**config.mk**
```make
export PLATFORM = ihp-sg13g2
export DESIGN_NAME = i2c_slave_regfile
export DESIGN_NICKNAME = d
export VERILOG_FILES = /design/src/rtl/i2c_slave_regfile.sv
export SDC_FILE = /design/constraint.sdc
export NUM_CORES = 2
export LEC_CHECK = 0
export BUFFER_PORTS_ARGS = -buffer_cell sg13g2_buf_2
export CORE_ASPECT_RATIO = 0.5
export CORE_MARGIN = 25
export CORE_UTILIZATION = 50
export DETAILED_ROUTE_END_ITERATION = 6
export PLACE_DENSITY = 0.78
export RECOVER_POWER = 25
export SETUP_SLACK_MARGIN = 0.05
export SLEW_MARGIN = 10
export SYNTH_ARGS = -nofsm -noshare
export SYNTH_HDL_FRONTEND = slang
export SYNTH_SLANG_ARGS = --single-unit
```
**constraint.sdc**
```tcl
create_clock -name clk -period 2.4 [get_ports clk]
set_clock_uncertainty 0.1 [all_clocks]
set_input_delay 0.48 -clock clk [delete_from_list [all_inputs] [get_ports clk]]
set_output_delay 0.48 -clock clk [all_outputs]
set_load 0.01 [all_outputs]
```
**src/rtl/i2c_slave_regfile.sv**
```systemverilog
// i2c_slave_regfile
//   I2C target answering a 7-bit device address / 1-byte register address /
//   1-byte data protocol, backed by a 256x8 register file. Supports
//   auto-incrementing sub-address writes, random reads through a repeated
//   START and sequential reads.
//
// Ports
//   clk        system clock, rising edge
//   reset      synchronous active-high reset
//   scl_in     raw SCL from the pad (asynchronous)
//   sda_in     raw SDA from the pad (asynchronous)
//   sda_oen    0 pulls SDA low, 1 releases it (open drain)
//   wr_strobe  one-cycle pulse per data byte written from the bus
//   wr_addr    register address of the last bus write
//   wr_data    data of the last bus write
//   host_addr  host-side read address
//   host_data  regfile[host_addr], one cycle latency
//   busy       high from START until STOP
module i2c_slave_regfile #(
  parameter logic [6:0] DEV_ADDR = 7'h39,
  parameter logic [7:0] RST_VAL  = 8'h00
) (
  input  logic       clk,
  input  logic       reset,
  input  logic       scl_in,
  input  logic       sda_in,
  output logic       sda_oen,
  output logic       wr_strobe,
  output logic [7:0] wr_addr,
  output logic [7:0] wr_data,
  input  logic [7:0] host_addr,
  output logic [7:0] host_data,
  output logic       busy
);

  localparam logic [2:0] S_IDLE = 3'd0;
  localparam logic [2:0] S_ADDR = 3'd1;
  localparam logic [2:0] S_REG  = 3'd2;
  localparam logic [2:0] S_WR   = 3'd3;
  localparam logic [2:0] S_RD   = 3'd4;
  localparam logic [2:0] S_IGN  = 3'd5;

  logic       scl_p0, scl_p1, scl_p2;
  logic       sda_p0, sda_p1, sda_p2;
  logic [2:0] state;
  logic [2:0] bit_cnt;
  logic [7:0] shift;
  logic [7:0] ptr;
  logic       ack_ph;    // between the 8th rising edge and the end of the 9th clock
  logic       ack_seen;  // 9th rising edge has happened
  logic       ack_go;    // target drives ACK during the 9th clock
  logic [7:0] mem [256];

  logic       scl_rise, scl_fall, start_cond, stop_cond, active, mem_we;
  logic [7:0] rx_byte;

  // Stage p0/p1: two-flop synchronizer; stage p2: history flop for edge detection
  always_ff @(posedge clk) begin
    if (reset) begin
      scl_p0 <= 1'b1; scl_p1 <= 1'b1; scl_p2 <= 1'b1;
      sda_p0 <= 1'b1; sda_p1 <= 1'b1; sda_p2 <= 1'b1;
    end else begin
      scl_p0 <= scl_in; scl_p1 <= scl_p0; scl_p2 <= scl_p1;
      sda_p0 <= sda_in; sda_p1 <= sda_p0; sda_p2 <= sda_p1;
    end
  end

  assign scl_rise   = scl_p1 & ~scl_p2;
  assign scl_fall   = ~scl_p1 & scl_p2;
  assign start_cond = scl_p1 & scl_p2 & ~sda_p1 & sda_p2;
  assign stop_cond  = scl_p1 & scl_p2 & sda_p1 & ~sda_p2;
  assign active     = (state == S_ADDR) || (state == S_REG) ||
                      (state == S_WR)   || (state == S_RD);
  assign rx_byte    = {shift[6:0], sda_p1};
  assign mem_we     = !start_cond && !stop_cond && active && scl_rise &&
                      !ack_ph && (bit_cnt == 3'd7) && (state == S_WR);

  always_ff @(posedge clk) begin
    if (reset) begin
      state     <= S_IDLE;
      bit_cnt   <= 3'd0;
      shift     <= 8'h00;
      ptr       <= 8'h00;
      ack_ph    <= 1'b0;
      ack_seen  <= 1'b0;
      ack_go    <= 1'b0;
      sda_oen   <= 1'b1;
      busy      <= 1'b0;
      wr_strobe <= 1'b0;
      wr_addr   <= 8'h00;
      wr_data   <= 8'h00;
    end else begin
      wr_strobe <= 1'b0;
      if (start_cond) begin
        state    <= S_ADDR;
        bit_cnt  <= 3'd0;
        ack_ph   <= 1'b0;
        ack_seen <= 1'b0;
        ack_go   <= 1'b0;
        sda_oen  <= 1'b1;
        busy     <= 1'b1;
      end else if (stop_cond) begin
        state    <= S_IDLE;
        bit_cnt  <= 3'd0;
        ack_ph   <= 1'b0;
        ack_seen <= 1'b0;
        ack_go   <= 1'b0;
        sda_oen  <= 1'b1;
        busy     <= 1'b0;
      end else if (active && scl_rise) begin
        if (!ack_ph) begin
          // While transmitting, the shift register only moves the next bit to the MSB
          shift   <= (state == S_RD) ? {shift[6:0], 1'b1} : rx_byte;
          bit_cnt <= bit_cnt + 3'd1;
          if (bit_cnt == 3'd7) begin
            ack_ph <= 1'b1;
            case (state)
              S_ADDR: begin
                if (rx_byte[7:1] == DEV_ADDR) begin
                  ack_go <= 1'b1;
                  state  <= rx_byte[0] ? S_RD : S_REG;
                end else begin
                  ack_ph <= 1'b0;
                  state  <= S_IGN;
                end
              end
              S_REG: begin
                ptr    <= rx_byte;
                ack_go <= 1'b1;
                state  <= S_WR;
              end
              S_WR: begin
                wr_strobe <= 1'b1;
                wr_addr   <= ptr;
                wr_data   <= rx_byte;
                ptr       <= ptr + 8'd1;
                ack_go    <= 1'b1;
              end
              default: begin
                ptr    <= ptr + 8'd1;
                ack_go <= 1'b0;
              end
            endcase
          end
        end else begin
          ack_seen <= 1'b1;
          // Master NACK after a read byte ends the read
          if ((state == S_RD) && !ack_go && sda_p1) begin
            state    <= S_IGN;
            ack_ph   <= 1'b0;
            ack_seen <= 1'b0;
          end
        end
      end else if (active && scl_fall) begin
        if (ack_ph && !ack_seen) begin
          sda_oen <= ~ack_go;
        end else if (ack_ph) begin
          ack_ph   <= 1'b0;
          ack_seen <= 1'b0;
          ack_go   <= 1'b0;
          if (state == S_RD) begin
            shift   <= mem[ptr];
            sda_oen <= mem[ptr][7];
          end else begin
            sda_oen <= 1'b1;
          end
        end else if (state == S_RD) begin
          sda_oen <= shift[7];
        end
      end
    end
  end

  // host_data reads the array before this edge's write lands
  always_ff @(posedge clk) begin
    if (reset) begin
      for (int i = 0; i < 256; i++) mem[i] <= RST_VAL;
      host_data <= RST_VAL;
    end else begin
      if (mem_we) mem[ptr] <= rx_byte;
      host_data <= mem[host_addr];
    end
  end

endmodule

```
### Yosys cells after proc, flatten, opt, wreduce, memory -nomap -nowiden

Memories as Yosys holds them, arrays and structs flattened. A register that Yosys moved wholly into a read port is not among the register bits.
Index checks and enable logic that the tools add are counted.

* add/sub/neg operators: 2
* eq/ne operators: 14
* mux-type cells: 52
* bitwise logic cells: 18
* reduce and logical (&&, ||, !) cells: 43

Operators with widths (number)
* $mux W8: 10
* $mux W1: 34
* $reduce_and A6 Y1: 3
* $pmux W8 S2: 1
* $mux W3: 5
* $reduce_and A4 Y1: 3
* $logic_and A1 B1 Y1: 11
* $not A1 Y1: 11
* $reduce_bool A2 Y1: 5
* $reduce_bool A3 Y1: 3
* $add A8 B1 Y8 const B: 1
* $ne A2 B2 Y1 const B: 4
* $reduce_or A8 Y1: 1
* $and A1 B1 Y1: 7
* $eq A7 B6 Y1 const B: 1
* $reduce_and A7 Y1: 1
* $eq A3 B2 Y1 const B: 2
* $eq A3 B3 Y1 const B: 2
* $ne A3 B2 Y1 const B: 2
* $pmux W3 S2: 1
* $reduce_or A6 Y1: 1
* $logic_not A1 Y1: 5
* $reduce_bool A5 Y1: 1
* $ne A4 B1 Y1 const B: 1
* other kinds (10): 13

* flip-flop bits (word level): 50
* RAM bits: 2048
* input port bits: 12
* output and inout port bits: 27
* word-level logic and storage cells: 149
* memories kept: 1

Memory list
* mem: words 256, width 8, rd ports 2, clocked after Yosys merged registers in 2, wr ports 256, RTL line 52 `logic [7:0] mem [256];`

### Depth between registers and ports, before layout

* word-level depth: 15
* gate-level depth with buffers: 17
* depth with buffers taken out: 8

### Worst setup path after synthesis

Ideal clock, no wire load.

* path type: input to register
* start point: input port host_addr[2]
* end point: register host_data[1] (read register of mem)
* library setup time: 0.123 ns
* data arrival time: 2.051 ns
* required time: 2.177 ns
* path slack: 0.126 ns
* stages on the path: 10
* path buffers: 5
* path through: buf_1 -> buf_2 -> buf_2 -> buf_2 -> buf_4 -> mux4_1 -> mux4_1 -> mux4_1 -> a22oi_1 -> o21ai_1

RTL lines
* from (decl): RTL line 31 `input logic [7:0] host_addr,`
* to (decl): RTL line 32 `output logic [7:0] host_data,`

==> key figures <==
Outcome
  • Outcome: completed

Synth
  • Share of Yosys cell area claimed by the top area cell type: 43.4%
  • Unique cell type count in the Yosys netlist: 36
  • Main synth FF type: dfrbpq_1
  • Area leader, netlist: dfrbpq_1
  • Avg Inst Size Synth: 19.7 um^2
  • Seq cells post-synth: between 2000 and 2500
  • Mapped Area: roughly 240000 um^2
  • Most instantiated cells after synthesis: o21ai_1, dfrbpq_1, nand2b_1, nand2_1, mux4_1
  • Count leader, synth: o21ai_1
  • Sequential area share after synthesis: a little over two fifths
  • Synth top area cells: dfrbpq_1, mux4_1, o21ai_1
  • Yosys synthesis warning count: 1
  • Cell count after synthesis: approximately 12000

Timing
  • Pins over their slew limit: 0
  • TNS Setup: 0 ns
  • Final worst path period share: around 99%
  • Final hold violations: 0
  • Worst slew pin tran: 0.565 ns
  • FMAX: approximately 420 MHz
  • Hold_ws: 0.189 ns
  • Smallest setup slack after layout: ~0.016 ns
  • Minimum clock period: 2.38 ns
  • Max-fanout violation count: 0
  • Setup-failing EPs final: 0
  • Relative slew slack: 77.5%

Power and ir drop
  • Leakage: between 10000 and 15000 nW
  • VDD IR max: between 20000 and 25000 uV
  • Internal power: about 74 mW
  • Pwr Density: 319 nW/um^2
  • Power share of the sequential group: 55.0%
  • Combinational share of power: 3.9%
  • Sw power: 13.2 mW
  • Clk pwr share: 41.1%
  • Switching Fraction: 15.2%

CTS
  • H-Tree Depth: 6
  • Clk root buf: buf_16
  • Clk sinks: around 2100
  • CTS tree: done
  • Clock-pin slew on the worst setup and hold paths: 0.03 ns
  • Cts bufs inserted: 338
  • Clock buffer depth: 4
  • Worst skew pair latency: 0.45 ns

Worst setup path
  • Worst-case reg-to-reg path depth: 8
  • End point of the critical path: mem[51][2]
  • Crit path depth: 8
  • Worst path slowest cell: nand2_1
  • CP max stage delay: 0.41 ns
  • Reg2reg end: mem[51][2]
  • Data required, critical path: 2.61 ns
  • Worst setup startpoint: ptr[2]
  • Crit Path Category: reg2reg
  • CP cell instances: buf_1, nor2_1, nand2_1, buf_1, nor2_1, buf_2, nand2_1, o21ai_1
  • R2r setup slk: 0.02 ns
  • Worst Setup Start Kind: flip-flop
  • Cell family with most CP delay: simple AND/OR/NAND/NOR gates
  • Worst R2R Start: ptr[2]
  • Element type at the critical path end: flip-flop
  • Worst Path Buf+Inv: 3
  • CP max FO: 8
  • Worst EP arrival: 2.60 ns

Global route
  • First-pass GRT wire length: 856000 um
  • Antenna violations before repair: 3
  • GRT Total Usage: 13.3%
  • Vias in the first global route: 101181
  • Gr ovfl total: 0
  • Pin count of the biggest net entering global routing: 9

Final layout
  • Share of post-route cells with drive strength above 1: 11.0%
  • Post-Route Utilization: 57.6%
  • Layout area overhead: 14.0%
  • Nets: 15410

Die
  • # Taps: 0
  • Die area: 553000 um^2
  • Core ar.: 472000 um^2
  • Site Rows: 128
  • I/O pin total: 39
  • Initial core utilization: about half
  • Width of the die: 1030 um
  • Die Y-Extent: 538 um

Route
  • DR pass1 iterations: 5
  • WL per Instance: 39.0 um
  • Final WL: around 600000 um
  • Detail Route Antenna Nets: 0
  • Routed vias: 105225
  • DRC marker count from the first detailed-route iteration: 9342
  • Number of remaining DRC errors: 0
  • Vias per inst: 6.81

Placed design
  • Post-DP HPWL: approximately 470000 um
  • Post-Place Worst Slack: -0.619 ns
  • Placer Congestion: around 0.59
  • Port Buffers: 38

Hold path
  • Min-Delay Path Class: in2reg
  • Hold path start: host_addr[7]

Flow run
  • Max-cap violations: 0
## sequential cells by signal, indices dropped and copies added (netlist names), 3 cells and up, named ones only
| register | count |
|---|---|
| state | 3 |
| bit_cnt | 3 |
| mem | 2048 |
| ptr | 8 |
| wr_data | 8 |
| shift | 8 |
| wr_addr | 8 |
| host_data | 8 |
## layout make-up
type	count	area, um^2
multi-input cells	8509	111000
tie cells	2114	15300
fillers	23059	200000
diodes	1	5.44
repair buffers	2294	24200
clock buffers	394	17900
flip-flops and latches	2114	104000
inverters	27	151
## stage by stage
stage	instance area [um^2]	power [mW]	std cells
global route	272000	87.9	15453
detailed placement	254000	51.4	14995
floorplan	254000	50.7	14233
global placement	254000	51.4	14995
finish	272000	86.8	15453
CTS	272000	86.4	15397
## worst reg2reg max path: cells and delay by family (launching register included)
family	cells	stage delay (ns)
simple gates	4	1.09
buf+inv	3	0.81
flops	1	0.22
compound gates	1	0.05
## placed cells by master, fill, tap and decap left out, drive strengths merged, types with 88 or more instances in the layout
cell type / netlist / layout
buf: 1469 / 2686
nand2: 2148 / 2148
o21ai: 2130 / 2130
tiehi: 1 / 2114
dfrbpq: 2114 / 2114
nand2b: 2096 / 2096
mux4: 1207 / 1207
nor2: 341 / 341
mux2: 120 / 120
a21oi: 101 / 101
a22oi: 88 / 88
## worst min path at each step
stage,cells past startpoint,endpoint,slack [ns]
5_1_grt,3,host_data[7],0.04
6_report,3,host_data[7],0.19
2_1_floorplan,1,scl_p1,0.17
3_5_place_dp,1,scl_p1,0.18
4_1_cts,3,host_data[7],0.03
3_3_place_gp,1,scl_p1,0.17
## routing by layer
layer   vias up  GRT usage (%)  routed length, um
Metal1    49615              -                  -
Metal2    49489           30.8             277000
Metal3     5798           21.7             269000
Metal4      323           1.37              50500
Metal5        -          0.383               6550
## power by group through the flow
stage / Sequential, mW / Combinational, mW / Clock (mW)
finish: 47.7 / 3.43 / 35.6
global route: 47.7 / 3.57 / 36.6
CTS: 47.7 / 3.30 / 35.3
detailed placement: 48.1 / 3.28 / 0
global placement: 48.1 / 3.26 / 0
floorplan: 48.1 / 2.59 / 0
## timing repair
item,CTS,global route
setup buffers,6,55
setup endpoints to repair,33,571
hold buffers,2,0
pin swaps,4,29
resized for setup,7,72
endpoints found under the hold margin,2,0
## logic make-up (layout without fill, tap and decap cells)
family | after synthesis | count (layout) | synth area share [%]
AOI/OAI and AO/OA | 2355 | 2355 | 9.09
xor gates and xnor gates | 5 | 5 | 0.0304
buffers and inverters | 1496 | 2715 | 10.1
DFF | 2114 | 2114 | 43.4
muxes | 1327 | 1327 | 20.2
other | 1 | 2115 | 0.00304
and+or+nand+nor | 4822 | 4822 | 17.2
Power figures use the tool's default switching activity.
